Note: the PDK is modified. The flow below ran on ASAP7 with modified .lib files, in which the cells' delays, pin capacitances and power were randomly rescaled. The results are therefore not those of the original ASAP7. The other PDK files (.lef, .gds, wire RC) are unchanged.

==> src/rtl/dota_sample_ctrl.sv <==
// Conversion sequencer for the digital OTA/comparator macro: auto-zero, settle,
// NSAMP comparator samples, majority vote. Optional SAR offset trim via OTA_OFFSET_CAL_EN.
module dota_sample_ctrl #(
    parameter int AZ_CYC     = 2,
    parameter int SETTLE_CYC = 4,
    parameter int NSAMP      = 8,
    parameter int TRIM_W     = 4
) (
    input  logic              clk,
    input  logic              rst,
    input  logic              start,
    input  logic              abort,
    input  logic              cmp_out,
    output logic              cmp_en,
    output logic              cmp_az,
    output logic              busy,
    output logic              res_valid,
    input  logic              res_ready,
    output logic              res_bit,
    output logic [7:0]        res_count
`ifdef OTA_OFFSET_CAL_EN
    ,
    input  logic              cal_req,
    output logic [TRIM_W-1:0] trim
`endif
);
    // state    | meaning
    // IDLE     | waiting for start (or cal_req)
    // AUTOZERO | OTA enabled, inputs shorted
    // SETTLE   | OTA enabled, waiting out settling and synchronizer lag
    // SAMPLE   | accumulating synchronized comparator ones
    // DONE     | result presented until accepted
    // CAL      | SAR search of the offset trim code
    typedef enum logic [2:0] {
        S_IDLE, S_AZ, S_SETTLE, S_SAMPLE, S_DONE
`ifdef OTA_OFFSET_CAL_EN
        , S_CAL
`endif
    } state_t;

    localparam logic [9:0] AZ_LD     = 10'(AZ_CYC - 1);
    localparam logic [9:0] SETTLE_LD = 10'(SETTLE_CYC - 1);
    localparam logic [9:0] SAMP_LD   = 10'(NSAMP - 1);
    localparam logic [8:0] NSAMP_9   = 9'(NSAMP);

    state_t     state_q, state_d;
    logic [9:0] cnt_q, cnt_d;
    logic [7:0] ones_q, ones_d, ones_inc;
    logic       sync1_q, cs_q;
    logic       cmp_en_q, cmp_en_d, cmp_az_q, cmp_az_d, busy_q, busy_d;
    logic       res_valid_q, res_valid_d, res_bit_q, res_bit_d;
    logic [7:0] res_count_q, res_count_d;

`ifdef OTA_OFFSET_CAL_EN
    localparam logic [9:0]        CAL_LD     = 10'(AZ_CYC + SETTLE_CYC + NSAMP - 1);
    localparam logic [9:0]        NSAMP_10   = 10'(NSAMP);
    localparam logic [TRIM_W-1:0] TRIM_MID   = TRIM_W'(1) << (TRIM_W - 1);
    logic [TRIM_W-1:0] trim_q, trim_d, trim_save_q, trim_save_d, bit_mask;
    logic [7:0]        bit_q, bit_d;
    assign bit_mask = TRIM_W'(1) << bit_q;
    assign trim     = trim_q;
`endif

    assign ones_inc = ones_q + {7'd0, cs_q};

    always_ff @(posedge clk) begin
        if (rst) begin
            state_q     <= S_IDLE;
            cnt_q       <= '0;
            ones_q      <= '0;
            sync1_q     <= 1'b0;
            cs_q        <= 1'b0;
            cmp_en_q    <= 1'b0;
            cmp_az_q    <= 1'b0;
            busy_q      <= 1'b0;
            res_valid_q <= 1'b0;
            res_bit_q   <= 1'b0;
            res_count_q <= '0;
`ifdef OTA_OFFSET_CAL_EN
            trim_q      <= TRIM_MID;
            trim_save_q <= TRIM_MID;
            bit_q       <= '0;
`endif
        end else begin
            state_q     <= state_d;
            cnt_q       <= cnt_d;
            ones_q      <= ones_d;
            sync1_q     <= cmp_out;
            cs_q        <= sync1_q;
            cmp_en_q    <= cmp_en_d;
            cmp_az_q    <= cmp_az_d;
            busy_q      <= busy_d;
            res_valid_q <= res_valid_d;
            res_bit_q   <= res_bit_d;
            res_count_q <= res_count_d;
`ifdef OTA_OFFSET_CAL_EN
            trim_q      <= trim_d;
            trim_save_q <= trim_save_d;
            bit_q       <= bit_d;
`endif
        end
    end

    always_comb begin
        state_d = state_q;
        cnt_d   = cnt_q;
        ones_d  = ones_q;
`ifdef OTA_OFFSET_CAL_EN
        trim_d      = trim_q;
        trim_save_d = trim_save_q;
        bit_d       = bit_q;
`endif
        if (abort) begin
            state_d = S_IDLE;
            ones_d  = '0;
`ifdef OTA_OFFSET_CAL_EN
            if (state_q == S_CAL) trim_d = trim_save_q;
`endif
        end else begin
            case (state_q)
                S_IDLE: begin
                    ones_d = '0;
                    cnt_d  = '0;
                    if (start) begin
                        state_d = S_AZ;
                        cnt_d   = AZ_LD;
                    end
`ifdef OTA_OFFSET_CAL_EN
                    else if (cal_req) begin
                        state_d     = S_CAL;
                        cnt_d       = CAL_LD;
                        bit_d       = 8'(TRIM_W - 1);
                        trim_save_d = trim_q;
                        trim_d      = TRIM_MID;
                    end
`endif
                end
                S_AZ: begin
                    if (cnt_q == '0) begin
                        state_d = S_SETTLE;
                        cnt_d   = SETTLE_LD;
                    end else cnt_d = cnt_q - 10'd1;
                end
                S_SETTLE: begin
                    if (cnt_q == '0) begin
                        state_d = S_SAMPLE;
                        cnt_d   = SAMP_LD;
                    end else cnt_d = cnt_q - 10'd1;
                end
                S_SAMPLE: begin
                    ones_d = ones_inc;
                    if (cnt_q == '0) state_d = S_DONE;
                    else cnt_d = cnt_q - 10'd1;
                end
                S_DONE: if (res_ready) state_d = S_IDLE;
`ifdef OTA_OFFSET_CAL_EN
                // Each trim bit gets a full AZ+SETTLE+NSAMP window; only the last NSAMP cycles vote.
                S_CAL: begin
                    if (cnt_q < NSAMP_10) ones_d = ones_inc;
                    if (cnt_q == '0) begin
                        ones_d = '0;
                        if ({ones_inc, 1'b0} > NSAMP_9) trim_d = trim_q & ~bit_mask;
                        if (bit_q == '0) state_d = S_IDLE;
                        else begin
                            bit_d  = bit_q - 8'd1;
                            trim_d = trim_d | (bit_mask >> 1);
                            cnt_d  = CAL_LD;
                        end
                    end else cnt_d = cnt_q - 10'd1;
                end
`endif
                default: state_d = S_IDLE;
            endcase
        end
    end

    // Outputs are registered from the next state so they line up with the state change.
    always_comb begin
        cmp_en_d    = 1'b0;
        cmp_az_d    = 1'b0;
        busy_d      = (state_d != S_IDLE);
        res_valid_d = 1'b0;
        res_bit_d   = 1'b0;
        res_count_d = '0;
        case (state_d)
            S_AZ: begin
                cmp_en_d = 1'b1;
                cmp_az_d = 1'b1;
            end
            S_SETTLE, S_SAMPLE: cmp_en_d = 1'b1;
            S_DONE: begin
                res_valid_d = 1'b1;
                if (state_q == S_DONE) begin
                    res_bit_d   = res_bit_q;
                    res_count_d = res_count_q;
                end else begin
                    res_bit_d   = ({ones_d, 1'b0} > NSAMP_9);
                    res_count_d = ones_d;
                end
            end
`ifdef OTA_OFFSET_CAL_EN
            S_CAL: begin
                cmp_en_d = 1'b1;
                cmp_az_d = 1'b1;
            end
`endif
            default: ;
        endcase
    end

    assign cmp_en    = cmp_en_q;
    assign cmp_az    = cmp_az_q;
    assign busy      = busy_q;
    assign res_valid = res_valid_q;
    assign res_bit   = res_bit_q;
    assign res_count = res_count_q;

endmodule

==> config.mk <==
export PLATFORM = asap7
export DESIGN_NAME = dota_sample_ctrl
export DESIGN_NICKNAME = d
export VERILOG_FILES = /design/src/rtl/dota_sample_ctrl.sv
export SDC_FILE = /design/constraint.sdc
export NUM_CORES = 1
export LEC_CHECK = 0
export BC_NLDM_LIB_FILES = /design/modified/asap7sc7p5t_AO_RVT_FF_nldm_211120.lib /design/modified/asap7sc7p5t_INVBUF_RVT_FF_nldm_220122.lib /design/modified/asap7sc7p5t_OA_RVT_FF_nldm_211120.lib /design/modified/asap7sc7p5t_SIMPLE_RVT_FF_nldm_211120.lib /design/modified/asap7sc7p5t_SEQ_RVT_FF_nldm_220123.lib
export CELL_PAD_IN_SITES_DETAIL_PLACEMENT = 0
export CELL_PAD_IN_SITES_GLOBAL_PLACEMENT = 1
export CORE_MARGIN = 1.2
export CORE_UTILIZATION = 44
export CORNER = BC
export CTS_CLUSTER_SIZE = 20
export DETAILED_ROUTE_END_ITERATION = 10
export DONT_BUFFER_PORTS = 1
export PLACE_DENSITY = 0.74
export SETUP_SLACK_MARGIN = 10.0
export SYNTH_ARGS = -nofsm -noshare
export SYNTH_HDL_FRONTEND = slang
export SYNTH_SLANG_ARGS = --single-unit
==> constraint.sdc <==
# times in ps, capacitances in fF
create_clock -name clk -period 320 [get_ports clk]
set_input_delay 64 -clock clk [delete_from_list [all_inputs] [get_ports clk]]
set_output_delay 64 -clock clk [all_outputs]
set_load 2 [all_outputs]
==> asap7_excerpts/config.mk <==
# Excerpt of asap7/config.mk
# A value set with ?= is a default, which the design's own settings replace.
export DONT_USE_CELLS          = *x1p*_ASAP7* *xp*_ASAP7*
export DONT_USE_CELLS          += SDF* ICG*
export IO_PLACER_H             ?= M4
export IO_PLACER_V             ?= M5
export MIN_ROUTING_LAYER       ?= M2
export MIN_CLK_ROUTING_LAYER   ?= M4
export MAX_ROUTING_LAYER       ?= M7
==> asap7_excerpts/tech.lef <==
# Excerpt of asap7/lef/asap7_tech_1x_201209.lef
LAYER M1
  TYPE ROUTING ;
  DIRECTION VERTICAL ;
  PITCH 0.036 ;
  WIDTH 0.018 ;
END M1
LAYER M2
  TYPE ROUTING ;
  DIRECTION HORIZONTAL ;
  WIDTH 0.018 ;
  PITCH 0.045 0.036 ;
END M2
LAYER M3
  TYPE ROUTING ;
  DIRECTION VERTICAL ;
  PITCH 0.036 ;
  WIDTH 0.018 ;
END M3
LAYER M4
  TYPE ROUTING ;
  DIRECTION HORIZONTAL ;
  PITCH 0.048 ;
  WIDTH 0.024 ;
END M4
LAYER M5
  TYPE ROUTING ;
  DIRECTION VERTICAL ;
  PITCH 0.048 ;
  WIDTH 0.024 ;
END M5
LAYER M6
  TYPE ROUTING ;
  DIRECTION HORIZONTAL ;
  PITCH 0.064 ;
  WIDTH 0.032 ;
END M6
LAYER M7
  TYPE ROUTING ;
  DIRECTION VERTICAL ;
  PITCH 0.064 ;
  WIDTH 0.032 ;
  TYPE ROUTING ;
  DIRECTION VERTICAL ;
END M7
# Excerpt of asap7/lef/asap7sc7p5t_28_R_1x_220121a.lef
SITE asap7sc7p5t
  CLASS CORE ;
  SIZE 0.054 BY 0.270 ;
END asap7sc7p5t
==> asap7_excerpts/setRC.tcl <==
# Excerpt of asap7/setRC.tcl
# Resistance in kohm and capacitance in fF, per um of wire. Final timing uses extracted values instead.
set_layer_rc -layer M2 -resistance 4.62311E-02 -capacitance 1.84542E-01
set_layer_rc -layer M3 -resistance 3.63251E-02 -capacitance 1.53955E-01
set_layer_rc -layer M4 -resistance 2.03083E-02 -capacitance 1.89434E-01
set_layer_rc -layer M5 -resistance 1.93005E-02 -capacitance 1.71593E-01
set_layer_rc -layer M6 -resistance 1.18619E-02 -capacitance 1.76146E-01
set_layer_rc -layer M7 -resistance 1.25311E-02 -capacitance 1.47030E-01
set_wire_rc -signal -resistance 3.23151E-02 -capacitance 1.73323E-01
set_wire_rc -clock -resistance 5.13971E-02 -capacitance 1.44549E-01
==> asap7_excerpts/modified/cells.lib <==
/* Modified .lib (not the original ASAP7 values) */
/* An excerpt, not the whole library; the values are the modified ones that the flow read. Cells:
   for some kinds of gate, the type with the most total area after synthesis. Some cells of the
   worst setup path after synthesis are included. Some of that path's arcs have their delay table,
   with only the index points near the path's slews and loads. Where several tables fit an arc's
   edges, the slowest sets its delay; tables that set no delay on this path are left out. Further
   tables are examples, with their first few index points only. All files have the units and
   conditions of the first. Other cells, attributes and tables are omitted. */
/* /design/modified/asap7sc7p5t_AO_RVT_FF_nldm_211120.lib (modified) */
library (asap7sc7p5t_AO_RVT_FF_nldm_211120) {
  delay_model : table_lookup;
  capacitive_load_unit (1,ff);
  leakage_power_unit : "1pW";
  time_unit : "1ps";
  voltage_unit : "1V";
  nom_voltage : 0.77;
  lu_table_template (delay_template_7x7_x1) {
    variable_1 : input_net_transition;
    variable_2 : total_output_net_capacitance;
  }
  cell (AO21x1_ASAP7_75t_R) {
    area : 0.08748;
    leakage_power () {
      value : 101.699;
    }
    pin (Y) {
      direction : output;
      function : "(A1 * A2) + (B)";
    }
    pin (A1) {
      direction : input;
      capacitance : 0.700609;
    }
    pin (A2) {
      direction : input;
      capacitance : 0.716615;
    }
    pin (B) {
      direction : input;
      capacitance : 0.716943;
    }
  }
  cell (AOI211x1_ASAP7_75t_R) {
    area : 0.17496;
    pin (Y) {
      direction : output;
      function : "(!A1 * !B * !C) + (!A2 * !B * !C)";
      timing () {
        related_pin : "A1";
        timing_sense : negative_unate;
        timing_type : combinational;
        cell_fall (delay_template_7x7_x1) {
          index_1 ("20, 40");
          index_2 ("5.76, 11.52");
          values ( \
            "49.1799, 81.9975", \
            "54.9656, 87.7327" \
          );
        }
      }
    }
    pin (A1) {
      direction : input;
      capacitance : 1.03482;
    }
    pin (A2) {
      direction : input;
      capacitance : 1.12661;
    }
    pin (B) {
      direction : input;
      capacitance : 1.10183;
    }
    pin (C) {
      direction : input;
      capacitance : 1.19744;
    }
  }
}
/* /design/modified/asap7sc7p5t_INVBUF_RVT_FF_nldm_220122.lib (modified) */
library (asap7sc7p5t_INVBUF_RVT_FF_nldm_211120) {
  lu_table_template (delay_template_7x7_x1) {
    variable_1 : input_net_transition;
    variable_2 : total_output_net_capacitance;
  }
  cell (BUFx2_ASAP7_75t_R) {
    area : 0.0729;
    leakage_power () {
      value : 113.072;
    }
    pin (Y) {
      direction : output;
      function : "A";
    }
    pin (A) {
      direction : input;
      capacitance : 0.732843;
    }
  }
  cell (BUFx6f_ASAP7_75t_R) {
    area : 0.1458;
    pin (Y) {
      direction : output;
      function : "A";
      timing () {
        related_pin : "A";
        timing_sense : positive_unate;
        timing_type : combinational;
        cell_fall (delay_template_7x7_x1) {
          index_1 ("80, 160");
          index_2 ("2.88, 5.76, 11.52");
          values ( \
            "37.0534, 39.6386, 43.8171", \
            "48.9394, 51.817, 56.3185" \
          );
        }
      }
    }
    pin (A) {
      direction : input;
      capacitance : 1.69311;
    }
  }
  cell (INVx1_ASAP7_75t_R) {
    area : 0.04374;
    leakage_power () {
      value : 46.6412;
    }
    pin (Y) {
      direction : output;
      function : "!A";
      timing () {
        related_pin : "A";
        timing_sense : negative_unate;
        timing_type : combinational;
        cell_rise (delay_template_7x7_x1) {
          index_1 ("5, 10, 20");
          index_2 ("0.72, 1.44");
          values ( \
            "5.81731, 8.02926", \
            "7.47277, 9.91282", \
            "9.81556, 13.0567" \
          );
        }
      }
    }
    pin (A) {
      direction : input;
      capacitance : 0.936691;
    }
  }
}
/* /design/modified/asap7sc7p5t_OA_RVT_FF_nldm_211120.lib (modified) */
library (asap7sc7p5t_OA_RVT_FF_nldm_211120) {
  lu_table_template (delay_template_7x7_x1) {
    variable_1 : input_net_transition;
    variable_2 : total_output_net_capacitance;
  }
  power_lut_template (power_template_7x7_x1) {
    variable_1 : input_transition_time;
    variable_2 : total_output_net_capacitance;
  }
  cell (OA21x2_ASAP7_75t_R) {
    area : 0.10206;
    leakage_power () {
      value : 93.5305;
    }
    pin (Y) {
      direction : output;
      function : "(A1 * B) + (A2 * B)";
      internal_power () {
        related_pin : "B";
        when : "(!A1 * A2)";
        rise_power (power_template_7x7_x1) {
          index_1 ("5, 10");
          index_2 ("1.44, 2.88, 5.76");
          values ( \
            "0.156981, 0.164246, 0.172341", \
            "0.152715, 0.159498, 0.168024" \
          );
        }
      }
    }
    pin (A1) {
      direction : input;
      capacitance : 0.742028;
    }
    pin (A2) {
      direction : input;
      capacitance : 0.778188;
    }
    pin (B) {
      direction : input;
      capacitance : 0.763585;
    }
  }
  cell (OAI22x1_ASAP7_75t_R) {
    area : 0.1458;
    pin (Y) {
      direction : output;
      function : "(!A1 * !A2) + (!B1 * !B2)";
      timing () {
        related_pin : "A2";
        timing_sense : negative_unate;
        timing_type : combinational;
        when : "(!A1 * B1 * !B2)";
        cell_fall (delay_template_7x7_x1) {
          index_1 ("10, 20, 40");
          index_2 ("0.72, 1.44");
          values ( \
            "12.8482, 15.1668", \
            "15.8857, 18.8715", \
            "19.6882, 23.6541" \
          );
        }
      }
    }
    pin (A1) {
      direction : input;
      capacitance : 1.43717;
    }
    pin (A2) {
      direction : input;
      capacitance : 1.60223;
    }
    pin (B1) {
      direction : input;
      capacitance : 1.32527;
    }
    pin (B2) {
      direction : input;
      capacitance : 1.49911;
    }
  }
}
/* /design/modified/asap7sc7p5t_SIMPLE_RVT_FF_nldm_211120.lib (modified) */
library (asap7sc7p5t_SIMPLE_RVT_FF_nldm_250407) {
  lu_table_template (delay_template_7x7) {
    variable_1 : input_net_transition;
    variable_2 : total_output_net_capacitance;
  }
  power_lut_template (power_template_7x7) {
    variable_1 : input_transition_time;
    variable_2 : total_output_net_capacitance;
  }
  cell (AND2x4_ASAP7_75t_R) {
    area : 0.1458;
    pin (Y) {
      direction : output;
      function : "(A * B)";
      timing () {
        related_pin : "B";
        timing_sense : positive_unate;
        timing_type : combinational;
        cell_fall (delay_template_7x7) {
          index_1 ("20, 40");
          index_2 ("2.88, 5.76, 11.52");
          values ( \
            "26.3687, 29.5832, 35.1244", \
            "33.1274, 36.5174, 42.2231" \
          );
        }
      }
    }
    pin (A) {
      direction : input;
      capacitance : 1.15086;
    }
    pin (B) {
      direction : input;
      capacitance : 1.10905;
    }
  }
  cell (AND3x1_ASAP7_75t_R) {
    area : 0.08748;
    cell_leakage_power : 94.789;
    leakage_power () {
      value : 94.789;
    }
    pin (Y) {
      direction : output;
      function : "(A * B * C)";
    }
    pin (A) {
      direction : input;
      capacitance : 0.666388;
    }
    pin (B) {
      direction : input;
      capacitance : 0.624696;
    }
    pin (C) {
      direction : input;
      capacitance : 0.658325;
    }
  }
  cell (NAND2x1_ASAP7_75t_R) {
    area : 0.08748;
    cell_leakage_power : 51.8462;
    leakage_power () {
      value : 51.8462;
    }
    pin (Y) {
      direction : output;
      function : "(!A) + (!B)";
    }
    pin (A) {
      direction : input;
      capacitance : 1.59689;
    }
    pin (B) {
      direction : input;
      capacitance : 1.59921;
    }
  }
  cell (NAND2x2_ASAP7_75t_R) {
    area : 0.1458;
    pin (Y) {
      direction : output;
      function : "(!A) + (!B)";
      timing () {
        related_pin : "A";
        timing_sense : negative_unate;
        timing_type : combinational;
        cell_rise (delay_template_7x7) {
          index_1 ("10, 20, 40");
          index_2 ("1.44, 2.88");
          values ( \
            "9.06816, 11.0371", \
            "11.8584, 14.2153", \
            "15.8861, 18.9171" \
          );
        }
      }
    }
    pin (A) {
      direction : input;
      capacitance : 3.10665;
    }
    pin (B) {
      direction : input;
      capacitance : 3.2882;
    }
  }
  cell (NOR2x1_ASAP7_75t_R) {
    area : 0.08748;
    cell_leakage_power : 51.8364;
    leakage_power () {
      value : 51.8364;
    }
    pin (Y) {
      direction : output;
      function : "(!A * !B)";
      timing () {
        related_pin : "A";
        timing_sense : negative_unate;
        timing_type : combinational;
        cell_rise (delay_template_7x7) {
          index_1 ("5, 10");
          index_2 ("0.72, 1.44, 2.88");
          values ( \
            "11.9441, 15.2695, 21.7737", \
            "14.0895, 17.5211, 24.0578" \
          );
        }
      }
      internal_power () {
        related_pin : "B";
        rise_power (power_template_7x7) {
          index_1 ("5, 10");
          index_2 ("0.72, 1.44");
          values ( \
            "0.681849, 0.697607", \
            "0.66433, 0.677397" \
          );
        }
      }
    }
    pin (A) {
      direction : input;
      capacitance : 1.35091;
    }
    pin (B) {
      direction : input;
      capacitance : 1.3692;
    }
  }
  cell (OR3x1_ASAP7_75t_R) {
    area : 0.08748;
    cell_leakage_power : 48.7805;
    leakage_power () {
      value : 48.7805;
    }
    pin (Y) {
      direction : output;
      function : "(A) + (B) + (C)";
      timing () {
        related_pin : "A";
        timing_sense : positive_unate;
        timing_type : combinational;
        cell_rise (delay_template_7x7) {
          index_1 ("5, 10, 20");
          index_2 ("0.72, 1.44, 2.88");
          values ( \
            "9.78582, 11.8248, 15.6465", \
            "11.1644, 13.2059, 17.0349", \
            "13.0473, 15.1183, 18.9997" \
          );
        }
      }
    }
    pin (A) {
      direction : input;
      capacitance : 0.705991;
    }
    pin (B) {
      direction : input;
      capacitance : 0.662242;
    }
    pin (C) {
      direction : input;
      capacitance : 0.697969;
    }
  }
  cell (XNOR2x2_ASAP7_75t_R) {
    area : 0.16038;
    cell_leakage_power : 126.579;
    leakage_power () {
      value : 126.579;
    }
    pin (Y) {
      direction : output;
      function : "(A * B) + (!A * !B)";
      timing () {
        related_pin : "A";
        timing_sense : non_unate;
        timing_type : combinational;
        cell_rise (delay_template_7x7) {
          index_1 ("5, 10, 20");
          index_2 ("1.44, 2.88, 5.76");
          values ( \
            "31.725, 35.1941, 41.4225", \
            "33.4928, 36.9702, 43.1922", \
            "36.5867, 40.0597, 46.2978" \
          );
        }
      }
    }
    pin (A) {
      direction : input;
      capacitance : 1.13635;
    }
    pin (B) {
      direction : input;
      capacitance : 1.06506;
    }
  }
}
/* /design/modified/asap7sc7p5t_SEQ_RVT_FF_nldm_220123.lib (modified) */
library (asap7sc7p5t_SEQ_RVT_FF_nldm_220123) {
  lu_table_template (delay_template_7x7) {
    variable_1 : input_net_transition;
    variable_2 : total_output_net_capacitance;
  }
  power_lut_template (passive_power_template_7x1) {
    variable_1 : input_transition_time;
  }
  cell (DFFHQNx1_ASAP7_75t_R) {
    area : 0.2916;
    leakage_power () {
      value : 134.121;
    }
    pin (QN) {
      direction : output;
      function : "IQN";
      timing () {
        related_pin : "CLK";
        timing_sense : non_unate;
        timing_type : rising_edge;
        cell_rise (delay_template_7x7) {
          index_1 ("5, 10");
          index_2 ("5.76, 11.52");
          values ( \
            "64.0454, 83.8337", \
            "65.9795, 85.7841" \
          );
        }
      }
    }
    pin (CLK) {
      direction : input;
      capacitance : 0.631632;
      internal_power () {
        when : "(!D * !QN)";
        fall_power (passive_power_template_7x1) {
          index_1 ("5, 10, 20");
          values ( \
            "0.802932, 0.796451, 0.790682" \
          );
        }
      }
    }
    pin (D) {
      direction : input;
      capacitance : 0.751833;
    }
    ff (IQN,IQNN) {
      clocked_on : "CLK";
      next_state : "!D";
    }
  }
}
# results with the modified .lib
[Cells and area after synthesis, for the excerpt's cell types]
Cells by type
  DFFHQNx1: number 35, total area 10.206 µm²
  NOR2x1: number 19, total area 1.662 µm²
  OA21x2: number 15, total area 1.531 µm²
  AND3x1: number 16, total area 1.400 µm²
  INVx1: number 27, total area 1.181 µm²
  AO21x1: number 13, total area 1.137 µm²
  OR3x1: number 11, total area 0.962 µm²
  NAND2x1: number 10, total area 0.875 µm²
  BUFx2: number 8, total area 0.583 µm²
  AOI211x1: number 2, total area 0.350 µm²
  XNOR2x2: number 1, total area 0.160 µm²
  AND2x4: number 1, total area 0.146 µm²
  BUFx6f: number 1, total area 0.146 µm²
  NAND2x2: number 1, total area 0.146 µm²
  OAI22x1: number 1, total area 0.146 µm²
  other types (22): number 56, total area 6.299 µm²
  all cells: number 217, total area 26.929 µm²

[Slew, load and delay along the worst setup path after synthesis]
Ideal clock, no wire load.
Start of the path
  path kind: flip-flop to flip-flop
  launch clock arrival: 0.0 ps
Arc by arc
  DFFHQNx1: pins CLK->QN, edge in and out rise->rise, input transition 0.0 ps, fanout 7, load 6.43 fF, cell delay 64.4 ps
  AND5x2: pins E->Y, edge in and out rise->rise, input transition 56.7 ps, fanout 7, load 5.64 fF, cell delay 58.6 ps
  AND4x2: pins D->Y, edge in and out rise->rise, input transition 36.0 ps, fanout 5, load 3.77 fF, cell delay 49.6 ps
  AOI211x1: pins A1->Y, edge in and out rise->fall, input transition 28.9 ps, fanout 9, load 8.74 fF, cell delay 68.7 ps
  BUFx6f: pins A->Y, edge in and out fall->fall, input transition 124.2 ps, fanout 10, load 11.52 fF, cell delay 50.7 ps
  NAND2x2: pins A->Y, edge in and out fall->rise, input transition 22.7 ps, fanout 1, load 1.60 fF, cell delay 12.7 ps
  OAI22x1: pins A2->Y, edge in and out rise->fall, input transition 16.9 ps, fanout 1, load 1.11 fF, cell delay 16.4 ps
  AND2x4: pins B->Y, edge in and out fall->fall, input transition 25.0 ps, fanout 1, load 0.75 fF, cell delay 25.7 ps
End of the path
  arrival: 346.8 ps
  data required time: 309.5 ps
  slack: -37.3 ps

# results with the modified .lib
==> results.py <==
metrics = {
    "outcome": {
        "status": "finished, final reports clean",
    },
    "sta": {
        "drv_slew": 0,
        "whs_ps": 3.76,
        "slew_headroom": 0.710,
        "rsz0062_at_grt": "true",
        "period_needed_ps": 305,
        "timing.fmax_ghz": 3.27,
        "worst_pin_slew_ps": 92.8,
        "setup_viol": 0,
        "fin_skew_ps": 5.64,
        "finalHoldViolations": 0,
        "fin_crit_sh": 0.954,
    },
    "pwr": {
        "power_w": 0.000323,
        "switchingPower_w": 0.0000955,
        "vdd_drop_max_uv": 2200,
        "p_leak_nw": 21.3,
        "p_comb_frac": 0.138,
        "p_int_w": 0.000228,
        "seq_power_share": 0.581,
        "p_sw_frac": 0.295,
        "p_clk_frac": 0.281,
        "p_per_area_nw_per_um2": 10600,
    },
    "grt": {
        "grt_max_degree": 15,
        "grt_pass1_wl_um": 846,
        "grt_overflow": 0,
        "grt_use_m3": 0.126,
        "grt_usage": 0.0646,
        "busiest_layer": "M2",
        "use_m2": 0.148,
        "use_m4": 0.0243,
        "grt_pass1_vias": 1852,
    },
    "place": {
        "port_buffers": 0,
        "dp.cells": 279,
        "gp_congestion": 0.564,
        "hpwlAfterDp_um": 385,
    },
    "min_path": {
        "min_path_type": "input port to flop",
    },
    "routing": {
        "num_vias": 1922,
        "drc_errors": 0,
        "wl_um": 510,
        "post_drt_wl_per_cell_um": 1.73,
        "ant_nets": 0,
        "viasPerCell": 6.54,
        "drt_iter0_drc": 47,
        "firstDrtPassIters": 3,
    },
    "worst_setup_path": {
        "slowest_stage": "DFFHQNx2",
        "crit_arrival_ps": 351,
        "crit_path_cell_trace": "BUFx3, NAND2x1, NAND2x1, BUFx3, OA211x2, NOR2x1, OA21x2",
        "cp-start-kind": "flop",
        "cpPeakStageDelay_ps": 70,
        "worstPathMaxFanout": 9,
        "critPathKind": "flop to flop",
        "cp-end-kind": "flop",
        "worst-endpoint-required_ps": 366,
    },
    "yosys": {
        "post_synth.cell_area_avg_um2": 0.124,
        "ys_seq_area_frac": 0.379,
        "synth-simple-area-share": 0.307,
        "synthCells": 217,
        "synth_nets": 223,
        "synthFlopType": "DFFHQNx1",
        "synth_fa_ha_area_frac": 0,
        "ys_ff_latch": 35,
        "synth_area_um2": 26.9,
        "yosysUniqueCellTypes": 37,
        "synth_xor_area_frac": 0.00596,
        "synth_compound_area_frac": 0.221,
        "synth_comb_area_leader": "simple AND/OR/NAND/NOR gates",
        "synthArstFlopShare": 0,
        "yosys_warnings": 1,
    },
    "clocking": {
        "cts_max_level": 2,
        "cts_made_buffers": 5,
        "cts.clk_slew.worst_paths_ps": 38,
        "clk_latency_ps": 58,
        "clockBufferDepth": 2,
        "cts_tree": "done",
        "cts.sinks": 35,
        "root_buffer": "BUFx2",
    },
    "floorplan": {
        "rows": 28,
        "dieArea_um2": 105,
        "initial_utilization": 0.458,
        "core_um2": 58.8,
        "die_h_um": 10.2,
        "die_x_um": 10.2,
        "io-pin-count": 19,
    },
    "cells_and_area": {
        "final_layout_size_suffix_gt1_frac": 0.336,
        "utilization": 0.520,
        "fin_cells": 294,
        "fin_nets": 243,
        "area_delta_synth_final_pct": 13.5,
        "antenna_cells": 0,
        "n_fill_cell": 300,
        "regArea_um2": 10.2,
        "multi_input_area_um2": 14.5,
    },
    "run": {
        "drv_cap": 0,
    },
}
## Yosys cell counts, types with 2 or more instances
cell type | count | area share
AND4x1 | 5 | 0.019
AOI21x1 | 7 | 0.030
OA21x2 | 15 | 0.057
OAI21x1 | 3 | 0.013
OR4x1 | 3 | 0.011
DFFHQNx1 | 35 | 0.38
NAND2x1 | 10 | 0.032
AO221x1 | 2 | 0.011
OR5x1 | 2 | 0.0087
OR2x2 | 3 | 0.0097
OR3x1 | 11 | 0.036
BUFx3 | 2 | 0.0065
AND2x2 | 11 | 0.036
AND3x1 | 16 | 0.052
OA211x2 | 5 | 0.022
AOI211x1 | 2 | 0.013
INVx1 | 27 | 0.044
BUFx2 | 8 | 0.022
AND5x1 | 2 | 0.0087
NOR2x1 | 19 | 0.062
AO21x1 | 13 | 0.042
## routing by layer
metal / up-vias / routed length [um]
M6: 0 / 0
M5: 0 / 7
M2: 1038 / 213
M3: 90 / 246
M1: 784 / -
M7: - / 0
M4: 10 / 42
## metrics by stage
step	setup slack, ps	TNS [ps]	cell area, um^2
finish	14.6	0	30.6
global route	4.15	0	30.6
CTS	9.94	0	30.3
detailed placement	4.09	0	29.2
global placement	6.51	0	29.2
floorplan	-31.9	-255	26.9
## placed cells by master, fill, tap and decap left out, drive strengths merged
cell    count
DFFHQN     35
BUF        32
INV        30
NOR2       19
AND3       16
OA21       15
AO21       13
AND2       12
OR3        11
NAND2      11
AOI21       7
AND4        6
OA211       5
OR2         3
OR4         3
OAI21       3
AND5        3
AO221       2
OR5         2
AOI211      2
AOI22       1
AO33        1
AO22        1
XNOR2       1
NOR3        1
AOI221      1
OAI22       1
AO32        1
## power groups by stage
stage	Sequential, W	Clock (W)	Combinational, W
6_report	0.000188	0.0000908	0.0000447
3_5_place_dp	0.000194	0	0.0000418
5_1_grt	0.000188	0.0000954	0.0000465
2_1_floorplan	0.000195	0	0.0000361
4_1_cts	0.000187	0.0000918	0.0000442
3_3_place_gp	0.000194	0	0.0000412
## sequential cells by signal (all words and copies together), names as in the netlist
name / flops
cmp_az: 1
cnt_q: 10
busy: 1
cmp_en: 1
state_q: 2
res_bit: 1
res_count: 8
cs_q: 1
res_valid: 1
sync1_q: 1
ones_q: 8
## timing repair
item | CTS | global route
hold buffers | 2 | 0
pin swaps | 0 | 2
gates resized for setup | 1 | 3
setup endpoints to repair | 4 | 11
setup buffers | 3 | 2
endpoints found under the hold margin | 2 | 0
## path summary, 6_finish.rpt
path | from | end | slack (ps) | depth (start not counted)
max | state_q[1]$_SDFF_PP0_ | cnt_q[7]$_SDFFE_PP0P_ | 15 | 7
min | rst | ones_q[5]$_SDFF_PP0_ | 4 | 1
max reg2reg | state_q[1]$_SDFF_PP0_ | cnt_q[7]$_SDFFE_PP0P_ | 15 | 7
min reg2reg | sync1_q$_SDFF_PP0_ | cs_q$_SDFF_PP0_ | 52 | 1
## logic make-up after synthesis
kind of cell,after synthesis
simple gates,87
buf+inv,41
flops,35
compound gates,53
xor+xnor,1
## final cells by class
cell class | count | area share
clock buffer | 7 | 0.0167
timing repair buffer | 25 | 0.0763
clock inverter | 1 | 0.00191
multi-input combinational | 141 | 0.473
sequential | 35 | 0.335
inverter | 29 | 0.0434
tap | 56 | 0.0534
## critical path: cells and delay by family (launching register included)
family	cells	cell delay (ps)
AND/OR/NAND/NOR	3	78
AO/OA/AOI/OAI	2	72
buffers and inverters	2	71
flip-flops	1	70
No activity file was read; power rests on OpenSTA's default activity.
